==> src/rtl/hazard_ctrl.sv <==
// hazard_ctrl: load-use / branch / memory-wait hazard controller for the 5-stage core.
// Ports: clk, reset (async, active-high); ID/EX/MEM hazard sources in;
// is_stall/is_flush/branch_target to if_stage; id_stall, ex_bubble, ex_stall,
// id_flush pipeline-register controls; mem_timeout, stall_cnt, flush_cnt debug.
module hazard_ctrl #(
  parameter int FLUSH_LEN   = 2,
  parameter int MEM_TIMEOUT = 64
) (
  input  logic        clk,
  input  logic        reset,
  input  logic        id_valid,
  input  logic [4:0]  id_rs1,
  input  logic [4:0]  id_rs2,
  input  logic        id_uses_rs2,
  input  logic        ex_valid,
  input  logic [4:0]  ex_rd,
  input  logic        ex_is_load,
  input  logic        br_taken,
  input  logic [31:0] br_target,
  input  logic        mem_req,
  input  logic        mem_ready,
  output logic        is_stall,
  output logic        is_flush,
  output logic [31:0] branch_target,
  output logic        id_stall,
  output logic        ex_bubble,
  output logic        ex_stall,
  output logic        id_flush,
  output logic        mem_timeout,
  output logic [15:0] stall_cnt,
  output logic [15:0] flush_cnt
);
  typedef enum logic [1:0] {RUN, FLUSH, MEM_WAIT} state_t;
  state_t state, state_n;
  logic [3:0] fcnt, fcnt_n;
  logic [7:0] wcnt;
  logic mem_hold, br_accept, lu_hazard;
  assign mem_hold = mem_req & ~mem_ready;
  // The exit cycle of MEM_WAIT (mem_hold gone) unfreezes EX, so a waiting
  // branch is taken right there rather than one cycle later.
  assign br_accept = (state != FLUSH) & ex_valid & br_taken & ~mem_hold;
  assign lu_hazard = (state != FLUSH) & ~br_accept & id_valid & ex_valid & ex_is_load &
                     (ex_rd != 5'd0) & ((ex_rd == id_rs1) | (id_uses_rs2 & (ex_rd == id_rs2)));
  assign is_stall  = mem_hold | lu_hazard;
  assign id_stall  = is_stall;
  assign ex_stall  = mem_hold;
  assign ex_bubble = lu_hazard & ~mem_hold;
  assign id_flush  = state == FLUSH;
  always_comb begin
    state_n = state;
    fcnt_n  = fcnt;
    if (state == FLUSH) begin
      fcnt_n  = mem_hold ? fcnt : fcnt - 4'd1;
      state_n = (!mem_hold && fcnt == 4'd1) ? RUN : FLUSH;
    end else begin
      state_n = br_accept ? FLUSH : mem_hold ? MEM_WAIT : RUN;
      fcnt_n  = br_accept ? 4'(FLUSH_LEN) : fcnt;
    end
  end
  always_ff @(posedge clk or posedge reset) begin
    if (reset) begin
      state         <= RUN;
      fcnt          <= 4'd0;
      wcnt          <= 8'd0;
      mem_timeout   <= 1'b0;
      is_flush      <= 1'b0;
      branch_target <= 32'd0;
      stall_cnt     <= 16'd0;
      flush_cnt     <= 16'd0;
    end else begin
      state    <= state_n;
      fcnt     <= fcnt_n;
      wcnt     <= !mem_hold ? 8'd0 : (wcnt == 8'hFF) ? wcnt : wcnt + 8'd1;
      is_flush <= br_accept;
      if (mem_hold && wcnt == 8'(MEM_TIMEOUT - 1))
        mem_timeout <= 1'b1;
      if (br_accept)
        branch_target <= br_target;
      if (is_stall && stall_cnt != 16'hFFFF)
        stall_cnt <= stall_cnt + 16'd1;
      if (br_accept && flush_cnt != 16'hFFFF)
        flush_cnt <= flush_cnt + 16'd1;
    end
  end
endmodule

==> config.mk <==
export PLATFORM = asap7
export DESIGN_NAME = hazard_ctrl
export DESIGN_NICKNAME = d
export VERILOG_FILES = /design/src/rtl/hazard_ctrl.sv
export SDC_FILE = /design/constraint.sdc
export NUM_CORES = 1
export LEC_CHECK = 0
export ABC_AREA = 0
export BUFFER_PORTS_ARGS = -buffer_cell BUFx2_ASAP7_75t_R
export CAP_MARGIN = 20
export CELL_PAD_IN_SITES_DETAIL_PLACEMENT = 0
export CELL_PAD_IN_SITES_GLOBAL_PLACEMENT = 1
export CORE_ASPECT_RATIO = 2
export CORE_MARGIN = 1.5
export CORE_UTILIZATION = 35
export CORNER = TC
export CTS_CLUSTER_DIAMETER = 50
export DETAILED_ROUTE_END_ITERATION = 12
export GPL_TIMING_DRIVEN = 0
export PLACE_DENSITY = 0.8
export SLEW_MARGIN = 20
export SYNTH_ARGS = -nofsm -noshare
export SYNTH_HDL_FRONTEND = slang
export SYNTH_SLANG_ARGS = --single-unit
==> constraint.sdc <==
# times in ps, capacitances in fF
create_clock -name clk -period 320 [get_ports clk]
set_input_delay 48 -clock clk [delete_from_list [all_inputs] [get_ports clk]]
set_output_delay 48 -clock clk [all_outputs]
set_load 2 [all_outputs]
==> out/qor.yml, run 1 <==
logic_synthesis:
  async_reset_ff_share_pct: 100
  synth.avg_cell_area_sq_um: 0.147
  seq_area_frac_synth_pct: 51.6
  synth_cells: 399
  syn_area_sq_um: 58.8
  synthDistinctLibCells: 30
  synth_top_flop_cell: "DFFASRHQNx1"
  yosysWarnings: 1
  synth-seq-cells: 80
sta:
  finalSetupViolations: 1
  slew_headroom_pct: 81.6
  finalHoldViolCount: 0
  layout_setup_ws_ps: -0.471
  period_needed_ps: 320
  worst_slew_pin_slew_ps: 58.8
  fmaxAchievable_ghz: 3.12
  rsz0062_at_grt: "true"
  skew_ps: 4.34
  slew_violations: 0
  min_period_over_period_pct: 100
place:
  dp_cells: 740
  place_ws_ps: -41.5
  port_buffers: 126
  hpwl_microns: 1090
  place.gp.congestion: 0.539
  dpl_cell_area_sq_um: 76.0
drt:
  postRouteAntennaNets: 0
  via_count: 4236
  drc_errors: 0
  dr.pass1.iters: 3
  wl_per_cell_microns: 1.74
  vias_per_cell: 5.44
  drtIter0Drc: 100
  wl_microns: 1350
setup_path:
  cp-endpoint: "is_stall"
  startpoint: "state[1]$_DFF_PP0_"
  ff2ff_setup_slack_ps: 8
  crit_arrival_ps: 272
  path_class: "register to output port"
  cp-start-kind: "register"
  critPathMaxFanout: 3
  r2r_end: "flush_cnt[13]$_DFFE_PP0P_"
  crit_path_end_kind: "output port"
  r2r_start: "flush_cnt[2]$_DFFE_PP0P_"
  required_ps: 272
  rr_worst_depth: 6
layout:
  final_cells: 778
  drive_gt1_share_pct: 47.4
  area_growth_pct: 36.7
  final_cell_area_sq_um: 80.4
  antenna_cells: 0
  final_nets: 695
grt:
  grt_pass1_vias: 4306
  grtUsageTotal_pct: 6.48
  grt_pass1_wl_microns: 2190
  grt_overflow: 0
  grt_max_degree: 37
hold_path:
  hold_class: "input pin to register"
die:
  core_sq_um: 165
  dieArea_sq_um: 259
  dieHeight_microns: 21.3
  die_x_microns: 12.2
  io_pins: 127
  initial_utilization_pct: 35.6
  num_rows: 67
power_and_ir_drop:
  p_switching_mw: 0.397
  p_sw_share_pct: 33.5
  peakVddDrop_v: 0.00308
  leakage_nw: 59.3
  power_frac_seq_pct: 40.0
  p_clk_share_pct: 18.0
  power_density_mw_per_mm2: 14800
  pwr-share-comb_pct: 42.0
  p_int_mw: 0.790
clock_network:
  cts_tree: "built"
  clkSlewWorstSetupHoldPaths_ps: 25
  cts_buffer_depth: 2
  clk_latency_ps: 64
  cts_root_buf: "BUFx4"
  htreeDepth: 3
  cts_made_buffers: 9
  cts.sinks: 80
outcome:
  status: "complete, but fails checks"
  violations: "negative setup slack"
flow_run:
  cap_viol_max_count: 0
==> placed cells by master (no fill, tap or decap), types with 2 or more instances in the layout <==
master	netlist	routed
BUFx16f	0	2
XNOR2x2	25	25
INVx1	86	85
OR5x1	4	4
OAI21x1	12	12
AOI211x1	10	10
OR4x1	6	6
DFFASRHQNx1	80	80
BUFx4	0	9
AND4x1	2	2
OR3x1	16	16
AND3x1	7	7
AOI22x1	2	2
BUFx2	12	136
AND5x1	2	2
BUFx6f	0	3
BUFx3	1	22
TIEHIx1	1	80
BUFx8	0	2
NAND2x1	11	10
AO21x1	12	12
NOR2x1	5	3
OR2x2	43	43
OA211x2	3	3
OA21x2	38	38
NOR2x2	0	2
AOI21x1	5	5
AND2x2	9	9
BUFx10	0	3
==> power by group through the flow <==
stage	Combinational, mW	Sequential (mW)	Clock (mW)
floorplan	0.323	0.480	0
global placement	0.468	0.488	0
detailed placement	0.476	0.490	0
CTS	0.502	0.476	0.219
global route	0.528	0.482	0.228
finish	0.499	0.475	0.213
==> critical path: stages (launching register included) <==
cell	delay, ps
DFFASRHQNx1	66
NAND2x1	23
AND4x1	36
OAI21x1	24
NAND2x2	22
BUFx3	21
BUFx6f	15
==> worst min-delay path by stage <==
stage,start,slack (ps),to,cells past startpoint
3_5_place_dp,mem_timeout$_DFFE_PP0P_,56,mem_timeout$_DFFE_PP0P_,1
6_report,mem_req,15,state[0]$_DFF_PP0_,3
3_3_place_gp,mem_timeout$_DFFE_PP0P_,56,mem_timeout$_DFFE_PP0P_,1
5_1_grt,mem_req,13,state[0]$_DFF_PP0_,3
2_1_floorplan,mem_timeout$_DFFE_PP0P_,54,mem_timeout$_DFFE_PP0P_,1
4_1_cts,reset,0.1,branch_target[10]$_DFFE_PP0P_,3
==> state kept, by name, summed over array words and instances, names as in the netlist <==
register / cells
flush_cnt: 16
is_flush: 1
fcnt: 4
mem_timeout: 1
wcnt: 8
branch_target: 32
state: 2
stall_cnt: 16
==> what timing repair did <==
item,in CTS,in global routing
pin swaps,4,9
hold endpoints to repair,10,10
hold buffers,1,1
setup endpoints to repair,18,21
setup buffers,14,7
resized for setup,12,1
==> stage by stage <==
step	total power, mW	setup TNS (ps)	hold slack [ps]	utilization (%)
after floorplan	0.803	-25.0	53.6	-
after global placement	0.956	-867	56.0	45.6
after detailed placement	0.965	-241	56.0	46.0
after CTS	1.20	-20.9	0.106	48.3
after global routing	1.24	-28.3	12.9	48.7
final	1.19	-0.471	15.2	48.7
==> kinds of logic (layout without fill, tap and decap cells) <==
logic type / count (synthesis) / in the layout / share of synthesized area [%]
simple gates: 107 / 107 / 16.5
other cells: 1 / 80 / 0.0744
flops: 80 / 80 / 51.6
xor+xnor: 26 / 26 / 7.12
buf+inv: 100 / 266 / 8.14
compound gates: 85 / 85 / 16.6
==> per-layer routing <==
layer / routed length, microns / track usage [%]
M2: 450 / 12.1
M3: 728 / 14.3
M4: 112 / 2.29
M5: 60 / 2.69
M6: 0 / 0
M7: 0 / 0
==> Yosys cell counts, types with 2 or more instances <==
library cell | n | share of area [%]
AND2x2 | 9 | 1.3
AND3x1 | 7 | 1.0
AND4x1 | 2 | 0.35
AND5x1 | 2 | 0.40
AO21x1 | 12 | 1.8
AOI211x1 | 10 | 3.0
AOI21x1 | 5 | 0.99
AOI22x1 | 2 | 0.50
BUFx2 | 12 | 1.5
DFFASRHQNx1 | 80 | 52
INVx1 | 86 | 6.4
NAND2x1 | 11 | 1.6
NOR2x1 | 5 | 0.74
OA211x2 | 3 | 0.60
OA21x2 | 38 | 6.6
OAI21x1 | 12 | 2.4
OR2x2 | 43 | 6.4
OR3x1 | 16 | 2.4
OR4x1 | 6 | 1.0
OR5x1 | 4 | 0.79
XNOR2x2 | 25 | 6.8
==> cell type report <==
type | instances | area, sq um
clock inverter | 2 | 0.190
fill | 874 | 84.7
clock buffer | 14 | 1.88
tap | 134 | 3.91
inverter | 87 | 3.85
multi-input combinational | 218 | 23.8
timing repair buffer | 151 | 12.0
buffer | 12 | 0.904
tie | 80 | 3.50
sequential | 80 | 30.3
Power figures use the tool's default switching activity.
==> run 2, diff against run 1 <==
- ABC_CLOCK_PERIOD_IN_PS: unset -> 320
- CORE_MARGIN: 1.5 -> 1
==> out/qor.yml, run 2 (synthesized netlist as in run 1, its figures left out) <==
drt:
  postRouteAntennaNets: 0  # unchanged
  drc_errors: 0  # unchanged
  via_count: 4253  # +0.40%
  wl_microns: 1270  # -6.2%
  vias_per_cell: 5.52  # +1.4%
  dr.pass1.iters: 4  # +1
  drt-m2-wl_microns: 399  # -11%
  wl_m4_microns: 113  # +0.89%
  wl_per_cell_microns: 1.65  # -5.2%
  drtIter0Drc: 97  # -3.0%
  wl_m3_microns: 685  # -5.9%
clock_network:
  htreeDepth: 3  # unchanged
  clk_latency_ps: 64  # about the same
  cts_made_buffers: 9  # unchanged
  cts_buffer_depth: 2  # unchanged
  cts.sinks: 80  # unchanged
  clkSlewWorstSetupHoldPaths_ps: 24  # about the same
  cts_root_buf: "BUFx4"
  cts_tree: "built"
layout:
  area_growth_pct: 35.5
  final_nets: 687  # -1.2%
  final_cell_mix: "BUFx2 (135), INVx1 (85), DFFASRHQNx1 (80), TIEHIx1 (80), OR2x2 (43)"
  final_cell_area_sq_um: 79.7  # -0.89%
  final_cells: 770  # -1.0%
  layout_commonest_cell: "BUFx2"
  largest_reg_flops: 32  # unchanged
  reg_top3: "branch_target: 32 flops, flush_cnt: 16 flops, stall_cnt: 16 flops"
  largest_register: "branch_target"
  antenna_cells: 0  # unchanged
  drive_gt1_share_pct: 46.5  # -0.82 points
grt:
  grt_pass1_wl_microns: 2060  # -6.1%
  grt_max_degree: 32  # -14%
  grt_overflow: 0  # unchanged
  grtUsageTotal_pct: 7.09  # +0.62 points
  grt_pass1_vias: 4333  # +0.63%
place:
  dp_cells: 740  # unchanged
  port_buffers: 126  # unchanged
  place.gp.congestion: 0.539  # about the same
  hpwl_microns: 1000  # -8.2%
  place_ws_ps: -35.9  # +5.54 ps
  dpl_cell_area_sq_um: 76.0  # unchanged
sta:
  worst_slew_pin_slew_ps: 87.3  # +28.5 ps
  tns_ps: -27.2  # -26.7 ps
  period_needed_ps: 328  # +7.66 ps
  fmaxAchievable_ghz: 3.05  # -2.3%
  slew_headroom_pct: 72.7  # -8.9 points
  layout_setup_ws_ps: -8.13  # -7.66 ps
  finalSetupViolations: 4  # +3
  min_period_over_period_pct: 103  # +2.4 points
  slew_violations: 0  # unchanged
  finalHoldViolCount: 0  # unchanged
  rsz0062_at_grt: "true"
  skew_ps: 4.47  # +0.136 ps
die:
  die_x_microns: 11.2  # -8.2%
  num_rows: 67  # unchanged
  initial_utilization_pct: 35.6  # unchanged
  core_sq_um: 165  # unchanged
  dieHeight_microns: 20.3  # -4.7%
  io_pins: 127  # unchanged
  dieArea_sq_um: 227  # -13%
setup_path:
  cp-start-kind: "register"
  required_ps: 366  # +94 ps
  critPathMaxFanout: 4  # +1
  crit_path_top_delay_cell: "DFFASRHQNx1"
  crit_arrival_ps: 374  # +102 ps
  ff2ff_setup_slack_ps: -8  # -16 ps
  cp_cell_sequence: "OR4x2 -> OR5x1 -> OR2x2 -> OR3x2 -> OR3x1 -> XNOR2x1"
  path_class: "register to register"
  max_stage_delay_ps: 74  # +8 ps
  crit_path_end_kind: "register"
power_and_ir_drop:
  p_switching_mw: 0.389  # -2.1%
  pwr-share-comb_pct: 41.4  # -0.6 points
  peakVddDrop_v: 0.00393  # +28%
  power_mw: 1.19  # -0.19%
  power_frac_seq_pct: 40.1  # about the same
  leakage_nw: 57.9  # -2.3%
  p_int_mw: 0.796  # +0.77%
  power_density_mw_per_mm2: 14900  # +0.71%
  p_clk_share_pct: 18.5  # +0.5 points
  p_sw_share_pct: 32.8  # -0.64 points
hold_path:
  hold_class: "input pin to asynchronous set/reset pin"
flow_run:
  cap_viol_max_count: 0  # unchanged
outcome:
  violations: "negative setup slack"
  status: "complete, but fails checks"
run 2: cell count changes in the layout (fill, tap and decap cells not counted), sizes merged:
cell / before / now
INV: 89 / 87
BUF: 177 / 171
run 2: final timing paths:
path,from,endpoint,cells after the start
setup / recovery,flush_cnt[0]$_DFFE_PP0P_,flush_cnt[13]$_DFFE_PP0P_,6
hold / removal,reset,state[1]$_DFF_PP0_,3
setup reg to reg,flush_cnt[0]$_DFFE_PP0P_,flush_cnt[13]$_DFFE_PP0P_,6
hold reg to reg,mem_timeout$_DFFE_PP0P_,mem_timeout$_DFFE_PP0P_,1
max in group asynchronous,reset,branch_target[2]$_DFFE_PP0P_,5
min in group clk,mem_req,state[0]$_DFF_PP0_,3
run 2: layout make-up:
cell class,count,area [sq um]
fillers,908,85.4
flip-flops and latches,80,30.3
multi-input cells,218,23.7
repair buffers,144,11.4
well taps,134,3.91
inverters,87,3.86
tie cells,80,3.50
clock buffers,16,2.13
plain buffers,11,0.816
run 2: power groups by stage:
stage	clock network, mW	logic (mW)	registers, mW
floorplan	0	0.323	0.480
global placement	0	0.463	0.488
detailed placement	0	0.470	0.489
CTS	0.225	0.488	0.478
global route	0.234	0.518	0.481
finish	0.219	0.490	0.475
run 2: routing by layer:
| layer | part of all wire (%) | global-route usage [%] | vias to the layer above |
|---|---|---|---|
| M1 | - | - | 1648 |
| M2 | 31 | 12.6 | 2322 |
| M3 | 54 | 15.7 | 220 |
| M4 | 8.9 | 2.81 | 63 |
| M5 | 5.4 | 3.31 | 0 |
| M6 | 0 | 0 | 0 |
| M7 | 0 | 0 | - |
run 2: stage by stage:
step           util [%]  hold WS (ps)
4_1_cts            48.0          12.4
6_report           48.2          12.4
3_5_place_dp       46.0          56.5
3_3_place_gp       45.6          55.9
2_1_floorplan         -          53.6
5_1_grt            48.2          10.2
run 2: timing repair:
item / in CTS / in global routing
endpoints found under the setup margin: 20 / 12
endpoints found under the hold margin: 24 / 0
pin swaps: 12 / 9
setup buffers: 11 / 6
gates resized for setup: 6 / 5
hold buffers: 1 / 0
run 2: critical path: cells and delay by family, from the launching register on:
kind          cells  cell delay [ps]
flops             1               74
xor+xnor          1               14
simple gates      5              221
==> run 3, diff against run 2 <==
- CORE_UTILIZATION: 35 -> 38
- PLACE_DENSITY: 0.8 -> 0.85
==> out/qor.yml, run 3 (synthesized netlist as in run 1, its figures left out) <==
outcome:
  status: "complete, but fails checks"
  violations: "negative setup slack"
drt:
  drc_errors: 0  # unchanged
  vias_per_cell: 5.51  # -0.23%
  dr.pass1.iters: 3  # -1
  wl_m4_microns: 111  # -1.8%
  drtIter0Drc: 73  # -25%
  wl_m3_microns: 667  # -2.6%
  wl_microns: 1250  # -1.4%
  postRouteAntennaNets: 0  # unchanged
  wl_per_cell_microns: 1.63  # -1.2%
  drt-m2-wl_microns: 399  # unchanged
  via_count: 4232  # -0.49%
sta:
  slew_headroom_pct: 81.9  # +9.1 points
  finalSetupViolations: 3  # -1
  skew_ps: 5.62  # +1.15 ps
  slew_violations: 0  # unchanged
  worst_slew_pin_slew_ps: 58.1  # -29.2 ps
  period_needed_ps: 324  # -4.59 ps
  min_period_over_period_pct: 101  # -1.4 points
  layout_setup_ws_ps: -3.55  # +4.59 ps
  rsz0062_at_grt: "true"
  finalHoldViolCount: 0  # unchanged
  fmaxAchievable_ghz: 3.09  # +1.4%
clock_network:
  cts_buffer_depth: 2  # unchanged
  clkSlewWorstSetupHoldPaths_ps: 27  # +3 ps
  cts_root_buf: "BUFx4"
  clk_latency_ps: 65  # about the same
  cts.sinks: 80  # unchanged
  htreeDepth: 3  # unchanged
  cts_made_buffers: 9  # unchanged
  cts_tree: "built"
grt:
  grt_overflow: 0  # unchanged
  grt_max_degree: 38  # +19%
  grt_pass1_wl_microns: 2010  # -2.2%
  grtUsageTotal_pct: 7.47  # +0.38 points
  grt_pass1_vias: 4222  # -2.6%
setup_path:
  ff2ff_setup_slack_ps: 0  # +8 ps
  path_class: "register to output port"
  max_stage_delay_ps: 68  # -6 ps
  crit_arrival_ps: 276  # -99 ps
  crit_path_top_delay_cell: "DFFASRHQNx1"
  crit_path_end_kind: "output port"
  cp_cell_sequence: "NAND2x1 -> AND4x1 -> OAI21x1 -> NAND2x2 -> BUFx3 -> BUFx6f"
  cp-start-kind: "register"
  required_ps: 272  # -94 ps
  critPathMaxFanout: 3  # -1
layout:
  antenna_cells: 0  # unchanged
  area_growth_pct: 34.9
  layout_commonest_cell: "BUFx2"
  nFillCells: 850  # -6.4%
  final_cells: 768  # -0.26%
  largest_reg_flops: 32  # unchanged
  largest_register: "branch_target"
  reg_top3: "branch_target: 32 flops, flush_cnt: 16 flops, stall_cnt: 16 flops"
  final_cell_mix: "BUFx2 (137), INVx1 (85), DFFASRHQNx1 (80), TIEHIx1 (80), OR2x2 (43)"
  final_cell_area_sq_um: 79.3  # -0.46%
  final_nets: 691  # +0.58%
  drive_gt1_share_pct: 46.9  # +0.33 points
power_and_ir_drop:
  power_density_mw_per_mm2: 14500  # -2.4%
  peakVddDrop_v: 0.00357  # -9.2%
  leakage_nw: 57.4  # -0.88%
  power_mw: 1.15  # -2.9%
place:
  dpl_cell_area_sq_um: 75.8  # -0.23%
  hpwl_microns: 989  # -1.4%
  dp_cells: 734  # -0.81%
  place.gp.congestion: 0.520  # -3.5%
  port_buffers: 126  # unchanged
die:
  die_x_microns: 10.8  # -3.3%
  dieArea_sq_um: 211  # -6.8%
  core_sq_um: 151  # -8.4%
  dieHeight_microns: 19.6  # -3.6%
  io_pins: 127  # unchanged
  initial_utilization_pct: 38.9  # +3.3 points
  num_rows: 64  # -4.5%
flow_run:
  cap_viol_max_count: 0  # unchanged
hold_path:
  hold_class: "input pin to register"
## run 3: changes by cell type in the layout (fill, tap and decap cells not counted), sizes merged
| cell | previous run | this run |
|---|---|---|
| INV | 87 | 91 |
## run 3: path summary, 6_finish.rpt
kind | start | to | cells past startpoint
worst min register to register | mem_timeout$_DFFE_PP0P_ | mem_timeout$_DFFE_PP0P_ | 1
max in group asynchronous | reset | stall_cnt[10]$_DFFE_PP0P_ | 5
worst min-delay path | mem_req | state[0]$_DFF_PP0_ | 3
min in group asynchronous | reset | flush_cnt[0]$_DFFE_PP0P_ | 4
worst max-delay path | state[1]$_DFF_PP0_ | is_stall | 6
worst max register to register | flush_cnt[1]$_DFFE_PP0P_ | flush_cnt[13]$_DFFE_PP0P_ | 6
## run 3: critical path, delay by kind of cell (launching register included)
family / cells / cell delay, ps
compound gates: 1 / 23
simple gates: 3 / 81
buf+inv: 2 / 36
flops: 1 / 68
## run 3: per-layer routing
| layer | up-vias | share of wire, % | global-route usage [%] |
|---|---|---|---|
| M7 | - | 0 | 0 |
| M6 | 0 | 0 | 0 |
| M5 | 0 | 5.8 | 3.65 |
| M4 | 57 | 8.9 | 2.54 |
| M3 | 216 | 53 | 16.1 |
| M2 | 2303 | 32 | 14.1 |
| M1 | 1656 | - | - |
## run 3: through the flow
step	setup WS [ps]	hold WS [ps]	TNS (ps)	utilization (%)
floorplan	-10.5	53.6	-25.0	-
global placement	-37.9	55.7	-838	49.7
detailed placement	-39.3	58.0	-218	50.2
CTS	-11.5	0.987	-25.3	52.2
global route	-17.2	10.8	-59.9	52.4
finish	-3.55	13.9	-6.50	52.4
## run 3: area by class of cell
cell class / count / area, sq um / area share (%)
tie: 80 / 3.50 / 4.41
buffer: 12 / 0.904 / 1.14
clock buffer: 12 / 1.37 / 1.73
inverter: 87 / 3.85 / 4.85
tap: 128 / 3.73 / 4.71
multi-input combinational: 218 / 23.7 / 29.9
sequential: 80 / 30.3 / 38.2
timing repair buffer: 147 / 11.5 / 14.6
clock inverter: 4 / 0.321 / 0.405
## run 3: report_power, final
group	switching (mW)	internal [mW]	total (mW)
clock network	0.102	0.0825	0.185
logic	0.233	0.256	0.488
registers	0.0603	0.417	0.478
## run 3: timing repair
action                                  in CTS  in global routing
endpoints found under the setup margin      16                 14
hold endpoints to repair                     8                  5
setup buffers                               11                  6
pin swaps                                    8                 15
resized for setup                           10                  0
hold buffers                                 1                  1
